`src/rtl/fu_wb_buffer.sv`:
```
// In-order result buffer between a long-latency FU and the shared writeback port.
// Latency: 1 cycle push->wb_o; backpressure via wb_i_ready, with issue-side slot reservation.
package fu_wb_pkg;
  typedef struct packed {
    logic [31:0] pc;
    logic [7:0]  id;
    logic [5:0]  prd;
    logic [63:0] rdval;
  } fu_output_t;
  localparam int FU_W = $bits(fu_output_t);
endpackage

module fu_wb_buffer
  import fu_wb_pkg::*;
#(
  parameter int DEPTH = 4
) (
  input  logic                     clk,
  input  logic                     rst,
  input  logic                     reserve_i,
  output logic                     reserve_ready_o,
  input  logic [FU_W-1:0]          fuoutput_i,
  input  logic                     fuoutput_i_valid,
  output logic [FU_W-1:0]          wb_o,
  output logic                     wb_o_valid,
  input  logic                     wb_i_ready,
  input  logic                     squash_i,
  output logic [$clog2(DEPTH):0]   count_o,
  output logic                     err_o
);
  localparam int PW = $clog2(DEPTH);
  localparam int CW = PW + 1;
  localparam logic [CW-1:0] DEPTH_C = CW'(DEPTH);

  logic [FU_W-1:0] mem [DEPTH];
  logic [PW-1:0]   head, tail;
  logic [CW-1:0]   occupied, reserved;
  logic [CW-1:0]   occupied_nxt, reserved_nxt;
  logic [CW:0]     claimed;
  logic            pop, push_ok, rsv_ok, res_dec, err_set, full;

  always_comb begin
    claimed         = {1'b0, occupied} + {1'b0, reserved};
    reserve_ready_o = claimed < {1'b0, DEPTH_C};
    full            = (occupied == DEPTH_C);
    pop             = wb_o_valid && wb_i_ready;
    // A full buffer still accepts a result when the head leaves in the same cycle.
    push_ok         = fuoutput_i_valid && (!full || pop);
    rsv_ok          = reserve_i && reserve_ready_o;
    res_dec         = push_ok && (reserved != '0);
    err_set         = (reserve_i && !reserve_ready_o) ||
                      (fuoutput_i_valid && ((reserved == '0) || !push_ok));

    occupied_nxt = occupied;
    if (push_ok && !pop)      occupied_nxt = occupied + CW'(1);
    else if (!push_ok && pop) occupied_nxt = occupied - CW'(1);

    reserved_nxt = reserved;
    if (rsv_ok && !res_dec)      reserved_nxt = reserved + CW'(1);
    else if (!rsv_ok && res_dec) reserved_nxt = reserved - CW'(1);
  end

  always_ff @(posedge clk) begin
    if (rst) begin
      head     <= '0;
      tail     <= '0;
      occupied <= '0;
      reserved <= '0;
      err_o    <= 1'b0;
    end else if (squash_i) begin
      // Flush drops everything in flight; err_o deliberately survives.
      head     <= '0;
      tail     <= '0;
      occupied <= '0;
      reserved <= '0;
    end else begin
      if (push_ok) tail <= tail + PW'(1);
      if (pop)     head <= head + PW'(1);
      occupied <= occupied_nxt;
      reserved <= reserved_nxt;
      if (err_set) err_o <= 1'b1;
    end
  end

  always_ff @(posedge clk) begin
    if (!rst && !squash_i && push_ok) mem[tail] <= fuoutput_i;
  end

  assign wb_o       = mem[head];
  assign wb_o_valid = (occupied != '0);
  assign count_o    = occupied;

endmodule
```
`config.mk`:
```
export PLATFORM = ihp-sg13g2
export DESIGN_NAME = fu_wb_buffer
export DESIGN_NICKNAME = d
export VERILOG_FILES = /design/src/rtl/fu_wb_buffer.sv
export SDC_FILE = /design/constraint.sdc
export NUM_CORES = 1
export LEC_CHECK = 0
export ABC_AREA = 1
export BUFFER_PORTS_ARGS = -buffer_cell sg13g2_buf_2
export CORE_MARGIN = 20
export CORE_UTILIZATION = 40
export CTS_CLUSTER_DIAMETER = 50
export DETAILED_ROUTE_END_ITERATION = 16
export PLACE_DENSITY = 0.62
export SYNTH_ARGS = -nofsm -noshare
export SYNTH_HDL_FRONTEND = slang
export SYNTH_SLANG_ARGS = --single-unit
```
`constraint.sdc`:
```
create_clock -name clk -period 2.15 [get_ports clk]
set_input_delay 0.3225 -clock clk [delete_from_list [all_inputs] [get_ports clk]]
set_output_delay 0.3225 -clock clk [all_outputs]
set_load 0.005 [all_outputs]
```
Word-level counts from Yosys, hierarchy flattened
Memories as Yosys holds them, arrays and structs flattened. A register that Yosys moved wholly into a read port is not among the register bits.
Index checks and enable logic that the tools add are counted.
{"block": "word_totals", "mem_count": 1, "output_inout_bits": 116, "in_bits": 116, "latchBits": 0, "word_cells": 54, "ff_bits": 11, "ramBits": 440, "mem_bits_ro": 0}
{"block": "op_classes", "shifts": 0, "mul": 0, "n_bitwise": 1, "magnitude_cmp": 1, "n_addsub": 7, "div": 0, "eq_ne": 1, "mux": 8, "n_reduce_logical": 30}
{"memory": "mem", "depth": 4, "width": 110, "rd": 1, "rd_clocked_by_memory_dff": 1, "write_ports": 1, "line": "35", "text": "logic [FU_W-1:0] mem [DEPTH];"}
{"cell": "logical AND 1 bit", "count": 12}
{"cell": "2-to-1 mux 3 bit", "count": 4}
{"cell": "logical NOT 1 bit", "count": 8}
{"cell": "adder 3 x 1 -> 3 bit (second input constant)", "count": 2}
{"cell": "nonzero test 3 bit", "count": 2}
{"cell": "subtractor 3 x 1 -> 3 bit (second input constant)", "count": 2}
{"cell": "adder 2 x 1 -> 2 bit (second input constant)", "count": 2}
{"cell": "adder 3 x 3 -> 4 bit", "count": 1}
{"cell": "< comparator 4 x 3 -> 1 bit (second input constant)", "count": 1}
{"cell": "2-to-1 mux 2 bit", "count": 2}
{"cell": "nonzero test 2 bit", "count": 2}
{"cell": "equality test 3 bit (second input constant)", "count": 1}
{"cell": "logical NOT 3 bit", "count": 1}
{"cell": "logical OR 1 bit", "count": 3}
{"cell": "2-to-1 mux 1 bit", "count": 2}
{"cell": "AND reduction 2 bit", "count": 1}
{"cell": "OR reduction 2 bit", "count": 1}
{"cell": "NOT 1 bit", "count": 1}

Longest topological paths before layout
Gate-level depths: netlist of run 1.
{"block": "logic_depth", "word_depth": 9, "mapped_depth": 11}

Worst setup path after synthesis of run 1
OpenSTA, ideal clock, no wires.
{"block": "synth_timing", "path_kind": "input-to-reg", "start": "input port rst", "end": "memory mem[1][0] (netlist bit)", "setup_time_ns": 0.126, "required_time_ns": 2.024, "cell_stages": 9, "t_arrival_ns": 1.062, "setup_slack_ns": 0.962, "cell_sequence": "nor2_1 buf_4 inv_2 nor3_2 nand2_2 buf_8 buf_16 buf_8 o21ai_1"}
{"block": "synth_between", "elab_chain_len": 5}
{"element": "from (decl)", "line": "19", "text": "input logic rst,"}
{"element": "logical NOT 1 bit", "line": "86", "text": "if (!rst && !squash_i && push_ok) mem[tail] <= fuoutput_i;"}
{"element": "logical AND 1 bit (2 in series)", "line": "86"}
{"element": "2-to-1 mux 1 bit", "line": "86"}
{"element": "2-to-1 mux 1 bit (implied by the code)", "line": "86"}
{"element": "to (decl)", "line": "35"}
Every way passes these cells.

==> impl_metrics.csv, run 1 <==
group,metric,value,unit
run_status,status,"finished with violations",
run_status,violations,"fanout limit",
floorplan,die_area,123000,um2
routing,ant_nets,0,
timing,fanout_violations,1,
clock_network,htreeDepth,4,
synthesis,syn_avg_cell_area,17.1,um2
global_routing,grt_pass1_wl,119000,um
timing,fmax,0.530,GHz
timing,whs,210,ps
routing,dr.pass1.iters,4,
routing,routedWlPerCell,24.1,um
clock_network,worstSkewPairLatency,340,ps
global_routing,grt_pass1_vias,17874,
synthesis,synthesis.area,38500,um2
layout,final_cells,3205,
timing,hold_viol,0,
routing,wl_metal3,34600,um
clock_network,clkTransAtPathRegs,20,ps
layout,final_cell_area,48500,um2
routing,wl_metal2,41100,um
clock_network,clockBufferDepth,3,
worst_setup_path,arrival,1560,ps
floorplan,start_util,40.6,%
clock_network,cts_buffers,95,
global_routing,grt_use_total,8.16,%
global_routing,grt-ovfl-total,0,
timing,setup_ws,264,ps
timing,finalClockSkew,13.8,ps
pwr,cellLeakagePower,3190,nW
timing,relSlewSlack,90.3,%
routing,drcViolationCount,0,
routing,wirelength,77100,um
layout,fillers,5445,
layout,final_core_util,51.1,%
floorplan,die_y,350,um
clock_network,cts_num_sinks,453,
layout,register_area,22200,um2
pwr,power_switching_share,17.5,%
place,port_buffers,231,
floorplan,io_pins,232,
place,place_area,43200,um2
worst_setup_path,critical_path_class,"flip-flop to primary output",
place,hpwlAfterDp,59800,um
synthesis,ys_warn_count,1,
layout,drive_above_1_share,13.3,%
synthesis,yosys_register_bits,453,
floorplan,rows,81,
synthesis,yosys_most_used_dff,"dfrbpq_1",
layout,n_antenna_cell,0,
timing,final-setup-viol-count,0,
clock_network,root_buffer,"buf_16",
floorplan,coreArea,94900,um2
worst_setup_path,worstPathRequired,1830,ps
pwr,pwr-share-seq,51.5,%
pwr,ir_drop,7640,uV
timing,setup-tns-final,0,ps
pwr,p_sw,4.44,mW
routing,wl_metal4,1360,um
timing,slew_violations,0,
pwr,power_frac_clock,41.9,%
clock_network,ctsHoldBuffers,0,
worst_setup_path,worst_setup_path_end_kind,"primary output",
pwr,p_int,21.0,mW
synthesis,synthCells,2258,
timing,rsz0062_at_grt,"no",
pwr,total_power,25.4,mW
floorplan,fp.dieW,350,um
routing,via_per_inst,5.42,
global_routing,grt_max_degree,17,
place,place_inst,3054,
synthesis,synth_cell_type_count,25,
worst_setup_path,cp-start-kind,"flip-flop",
pwr,p_comb_share,6.6,%
synthesis,ys_seq_area_share,57.6,%
place,gp_congestion,0.519,
timing,finalCriticalPeriod,1890,ps
floorplan,tapCellCount,0,
run,maxCapViolCount,0,
pwr,power_density,524,nW/um2
layout,nets,3267,
layout,area_delta_synth_final,25.9,%
hold_path,hp-class,"primary input to flip-flop",
routing,routed-via-count,17358,
timing,fin_crit_sh,87.7,%
layout,multi_input_area,12600,um2
routing,drt_iter0_markers,790,
timing,tightest_slew,243,ps
global_routing,antenna_found_initial,0,
worst_setup_path,crit_fanout,7,
place,place_ws,322,ps
clock_network,cts_tree,"done",
[routing by layer]
layer	up-vias	GRT usage, %	share of wire, %
Metal5	-	0	0.021
Metal1	9317	-	-
Metal3	244	13.6	45
Metal4	2	0	1.8
Metal2	7795	19.6	53
[flip-flops by register name, indices dropped and copies added, names as in the netlist, named ones only]
signal	flops
count_o	3
err_o	1
tail	2
mem	440
head	2
reserved	3
[power by group through the flow]
stage | Clock, mW | Combinational [mW] | Sequential (mW)
finish | 10.7 | 1.68 | 13.1
global route | 11.1 | 1.93 | 13.2
CTS | 10.8 | 1.70 | 13.1
detailed placement | 0 | 1.69 | 13.2
global placement | 0 | 1.64 | 13.2
floorplan | 0 | 1.03 | 13.0
[cell families (layout without fill, tap and decap cells)]
family / after synthesis / count (layout) / synth area share (%)
AND/OR/NAND/NOR: 711 / 711 / 13.6
buffers and inverters: 306 / 801 / 9.65
other: 1 / 453 / 0.0188
flip-flops: 453 / 453 / 57.6
XOR/XNOR: 1 / 1 / 0.0377
AO/OA/AOI/OAI: 786 / 786 / 19.0
[cells in the final DEF (no fill, tap or decap), drive strengths merged]
master	netlist	final
nand2	679	679
buf	181	642
tiehi	1	453
dfrbpq	453	453
o21ai	448	448
a21oi	228	228
inv	125	159
a22oi	110	110
nor2	14	14
nand3	6	6
nor3	5	5
nand4	2	2
nand2b	2	2
xor2	1	1
or2	1	1
nor2b	1	1
and2	1	1
[Yosys cell counts, types with 3 or more instances]
| cell type | number | area (um2) |
|---|---|---|
| buf_16 | 8 | 363 |
| inv_1 | 122 | 664 |
| dfrbpq_1 | 453 | 22200 |
| inv_2 | 3 | 21.8 |
| a21oi_1 | 228 | 2070 |
| a22oi_1 | 110 | 1190 |
| o21ai_1 | 448 | 4060 |
| buf_4 | 20 | 290 |
| nor3_1 | 3 | 27.2 |
| buf_1 | 71 | 515 |
| buf_2 | 5 | 45.4 |
| nand2_2 | 9 | 98.0 |
| nand2_1 | 670 | 4860 |
| nand3_1 | 6 | 54.4 |
| nor2_1 | 12 | 87.1 |
| buf_8 | 77 | 1820 |
[what timing repair did]
item	in CTS	in global routing
gates resized for setup	1	4
setup buffers	0	0
endpoints found under the setup margin	9	33
[final cells by class]
class / instances / area share (%)
flip-flops and latches: 453 / 45.8
multi-input cells: 1498 / 26.0
clock buffers: 117 / 10.4
repair buffers: 525 / 9.19
tie cells: 453 / 6.78
inverters: 125 / 1.42
clock inverters: 34 / 0.520
[critical path, stage by stage, from the launching register on]
cell	delay [ps]
dfrbpq_2	270
buf_1	150
buf_1	170
buf_1	200
buf_1	160
a21oi_1	60
a22oi_1	110
buf_2	110
[final timing paths]
path,from,cells after the start,to,slack [ps]
max,flip-flop,7,wb_o[20],260
min,rst,3,err_o$_SDFFE_PP0P_,210
max reg2reg,count_o[1]$_SDFFE_PP0P_,10,mem[2][7]$_DFFE_PP_,550
min reg2reg,mem[0][87]$_DFFE_PP_,2,mem[0][87]$_DFFE_PP_,290
(Power assumes the default switching activity.)
==> run 2, diff against run 1 <==
REMOVE_ABC_BUFFERS = 1   (was unset)
==> impl_metrics.csv, run 2 (same netlist as run 1, synthesis figures left out) <==
group,metric,value,unit
run_status,status,"finished with violations",
run_status,violations,"fanout limit",
floorplan,die_y,350,um
routing,drt_iter0_markers,715,
run,maxCapViolCount,0,
global_routing,metal3_usage,14.2,%
floorplan,die_area,123000,um2
floorplan,fp.dieW,350,um
hold_path,hold_path_depth,3,
clock_network,htreeDepth,4,
timing,finalCriticalPeriod,1930,ps
floorplan,start_util,40.6,%
layout,n_antenna_cell,0,
layout,regMostFlops,"mem",
worst_setup_path,crit_fanout,8,
floorplan,io_pins,232,
pwr,power_density,539,nW/um2
timing,finalClockSkew,13.5,ps
worst_setup_path,worst_setup_path_end_kind,"primary output",
timing,fmax,0.519,GHz
global_routing,grt.busiest_layer,"Metal2",
global_routing,grt_pass1_vias,18200,
timing,fin_crit_sh,89.6,%
layout,largest_register_ffs,440,
routing,routedWlPerCell,24.2,um
routing,via_per_inst,5.38,
timing,hold_viol,0,
global_routing,grt_pass1_wl,121000,um
worst_setup_path,worstPathRequired,1830,ps
clock_network,cts_tree,"done",
clock_network,clockBufferDepth,3,
clock_network,cts_buffers,99,
place,port_buffers,231,
clock_network,cts_num_sinks,453,
routing,wirelength,78000,um
place,gp_congestion,0.525,
global_routing,grt_use_metal4,0,%
timing,slew_violations,0,
global_routing,grt-ovfl-total,0,
floorplan,coreArea,94900,um2
timing,relSlewSlack,88.2,%
routing,drcViolationCount,0,
routing,routed-via-count,17336,
layout,area_delta_synth_final,27.3,%
clock_network,clkTransAtPathRegs,20,ps
global_routing,antenna_found_initial,0,
place,hpwlAfterDp,60300,um
global_routing,grt_use_total,8.27,%
timing,rsz0062_at_grt,"no",
routing,dr.pass1.iters,5,
clock_network,root_buffer,"buf_16",
timing,whs,225,ps
timing,fanout_violations,1,
hold_path,hp-class,"primary input to flip-flop",
layout,mostFrequentLayoutCells,"nand2_1 (670), tiehi (453), dfrbpq_1 (452)",
worst_setup_path,cp-start-kind,"flip-flop",
floorplan,tapCellCount,0,
pwr,cellLeakagePower,3170,nW
floorplan,rows,81,
timing,tightest_slew,296,ps
layout,mostFrequentLayoutCell,"nand2_1",
worst_setup_path,r2r_cells,9,
global_routing,use_metal2,19.4,%
worst_setup_path,arrival,1600,ps
timing,final-setup-viol-count,0,
place,place_ws,359,ps
layout,drive_above_1_share,13.6,%
routing,ant_nets,0,
layout,nets,3273,
timing,setup_ws,224,ps
clock_network,worstSkewPairLatency,350,ps
pwr,ir_drop,11800,uV
global_routing,grt_max_degree,17,
worst_setup_path,critical_path_class,"flip-flop to primary output",
run 2: worst paths after layout:
check	from	to	slack (ps)
min reg2reg	mem[1][95]$_DFFE_PP_	mem[1][95]$_DFFE_PP_	290
min	fuoutput_i[58]	mem[0][58]$_DFFE_PP_	230
max reg2reg	count_o[1]$_SDFFE_PP0P_	mem[3][58]$_DFFE_PP_	630
max	flip-flop	wb_o[31]	220
run 2: timing repair:
item / 4_1_cts / 5_1_grt
resized for setup: 1 / 3
hold buffers: 0 / 0
cloned: 0 / 0
setup buffers: 0 / 0
endpoints found under the setup margin: 10 / 14
run 2: per-layer routing:
metal   wire [um]  vias up
Metal1          -     9327
Metal2      40700     7790
Metal4       1100        4
Metal3      36200      215
Metal5         12        -
run 2: critical path, stage by stage (launching register included):
cell and delay, ps:
dfrbpq_1 260, buf_1 270, buf_1 220, buf_1 200, a21oi_1 100, a22oi_1 110
buf_2 110
run 2: cell type report:
type | instances | area, um2
tie | 453 | 3290
sequential | 453 | 22200
clock inverter | 41 | 301
fill | 5416 | 45900
clock buffer | 128 | 5570
multi-input combinational | 1498 | 12600
inverter | 125 | 691
timing repair buffer | 527 | 4400
run 2: power breakdown:
part | switching [mW] | internal, mW
clock network | 3.33 | 8.35
registers | 0.349 | 12.7
logic | 0.955 | 0.726
run 2: stage by stage:
step / area [um2] / utilization, % / TNS (ps) / std cells / total power [mW]
after CTS: 49000 / 51.6 / 0 / 3225 / 26.6
after floorplan: 38800 / - / -1550260 / 2529 / 14.0
after detailed placement: 43200 / 45.5 / 0 / 3056 / 14.9
after global routing: 49000 / 51.6 / 0 / 3225 / 27.2
final: 49000 / 51.6 / 0 / 3225 / 26.4
after global placement: 43100 / 45.4 / 0 / 3054 / 14.8
==> run 3, diff against run 2 <==
==> constraint.sdc (replaced) <==
create_clock -name clk -period 2.15 [get_ports clk]
set_input_delay 0.215 -clock clk [delete_from_list [all_inputs] [get_ports clk]]
set_output_delay 0.215 -clock clk [all_outputs]
set_load 0.005 [all_outputs]
==> impl_metrics.csv, run 3 (same netlist as run 1, synthesis figures left out) <==
group,metric,value,unit
clock_network,cts_num_sinks,453,
place,port_buffers,231,
timing,finalCriticalPeriod,1900,ps
global_routing,grt_pass1_wl,121000,um
worst_setup_path,worstPathRequired,1930,ps
place,place_inst,3041,
worst_setup_path,worst_setup_path_end_kind,"primary output",
floorplan,die_area,123000,um2
layout,mostFrequentLayoutCells,"nand2_1 (670), dfrbpq_1 (453), tiehi (453)",
routing,drt_iter0_markers,647,
worst_setup_path,arrival,1680,ps
layout,largest_register_ffs,440,
floorplan,rows,81,
run_status,status,"finished with violations",
global_routing,grt_pass1_vias,18214,
floorplan,io_pins,232,
hold_path,hp-class,"primary input to flip-flop",
clock_network,clkTransAtPathRegs,20,ps
run,maxCapViolCount,0,
routing,via_per_inst,5.41,
timing,rsz0062_at_grt,"no",
place,hpwlAfterDp,59700,um
routing,ant_nets,0,
clock_network,post_cts_resized,0,
pwr,ir_drop,18400,uV
pwr,total_power,25.1,mW
layout,regMostFlops,"mem",
routing,routed-via-count,17331,
clock_network,cts_buffers,97,
worst_setup_path,critical_path_class,"flip-flop to primary output",
run_status,violations,"fanout limit",
layout,mostFrequentLayoutCell,"nand2_1",
timing,finalClockSkew,31.2,ps
floorplan,start_util,40.6,%
pwr,cellLeakagePower,3200,nW
worst_setup_path,crit_fanout,8,
floorplan,tapCellCount,0,
clock_network,ctsHoldBuffers,0,
timing,fin_crit_sh,88.2,%
timing,fmax,0.527,GHz
worst_setup_path,cp-start-kind,"flip-flop",
floorplan,die_y,350,um
routing,wl_metal4,927,um
layout,nets,3264,
layout,area_delta_synth_final,25.3,%
global_routing,grt_max_degree,17,
routing,drcViolationCount,0,
timing,fanout_violations,1,
routing,dr.pass1.iters,4,
layout,drive_above_1_share,12.8,%
global_routing,grt-ovfl-total,0,
routing,routedWlPerCell,24.4,um
clock_network,htreeDepth,4,
routing,wirelength,78100,um
routing,wl_metal2,40700,um
layout,n_antenna_cell,0,
pwr,power_density,520,nW/um2
clock_network,root_buffer,"buf_16",
floorplan,coreArea,94900,um2
timing,final-setup-viol-count,0,
timing,tightest_slew,390,ps
floorplan,fp.dieW,350,um
global_routing,antenna_found_initial,0,
clock_network,clockBufferDepth,3,
timing,relSlewSlack,84.4,%
timing,slew_violations,0,
clock_network,worstSkewPairLatency,350,ps
global_routing,grt_use_total,8.26,%
timing,hold_viol,0,
clock_network,postCtsSetupBuffers,0,
layout,final_cells,3201,
clock_network,cts_tree,"done",
place,gp_congestion,0.519,
routing,wl_metal3,36400,um
[run 3: changes by cell type in the layout (fill, tap and decap cells not counted), moves of 2 or more]
cell / before / now
buf_2: 254 / 245
buf_16: 117 / 100
buf_1: 261 / 255
dlygate4sd3_1: 0 / 8
inv_4: 9 / 13
inv_1: 135 / 137
inv_2: 22 / 17
[run 3: final timing paths]
kind	from	to	slack, ps	cells past startpoint
worst max-delay path	flip-flop	wb_o[47]	250	8
worst min-delay path	rst	err_o$_SDFFE_PP0P_	110	3
worst max register to register	count_o[2]$_SDFFE_PP0P_	mem[3][28]$_DFFE_PP_	540	12
worst min register to register	mem[2][50]$_DFFE_PP_	mem[2][50]$_DFFE_PP_	290	2
[run 3: area by class of cell]
type | instances | area, um2
fill | 5460 | 46700
sequential | 453 | 22200
multi-input combinational | 1498 | 12600
clock buffer | 110 | 4770
timing repair buffer | 520 | 4410
tie | 453 | 3290
inverter | 125 | 686
clock inverter | 42 | 325
[run 3: power by group]
part | switching [mW] | internal (mW)
registers | 0.345 | 12.7
clock network | 3.12 | 7.19
logic | 0.963 | 0.729
[run 3: metrics by stage]
stage	hold WS [ps]	utilization [%]	setup WS [ps]	setup TNS, ps	cell area [um2]
global route	1.27	50.8	66.8	0	48300
detailed placement	281	45.3	378	0	43000
global placement	277	45.3	405	0	43000
CTS	51.6	50.7	187	0	48100
floorplan	268	-	-4540	-1491030	38800
finish	115	50.8	254	0	48300
[run 3: critical path, cell delays in order (launching register included)]
cell and delay, ps:
dfrbpq_1 200, buf_8 90, buf_2 130, buf_1 210, buf_1 210, buf_1 200, a21oi_1 120, a22oi_1 100
buf_2 100
[run 3: per-layer routing]
metal   GRT usage (%)  vias up  part of all wire [%]
Metal1              -     9308                     -
Metal2           19.2     7833                    52
Metal3           14.3      188                    47
Metal4              0        2                   1.2
Metal5              0        -                 0.010
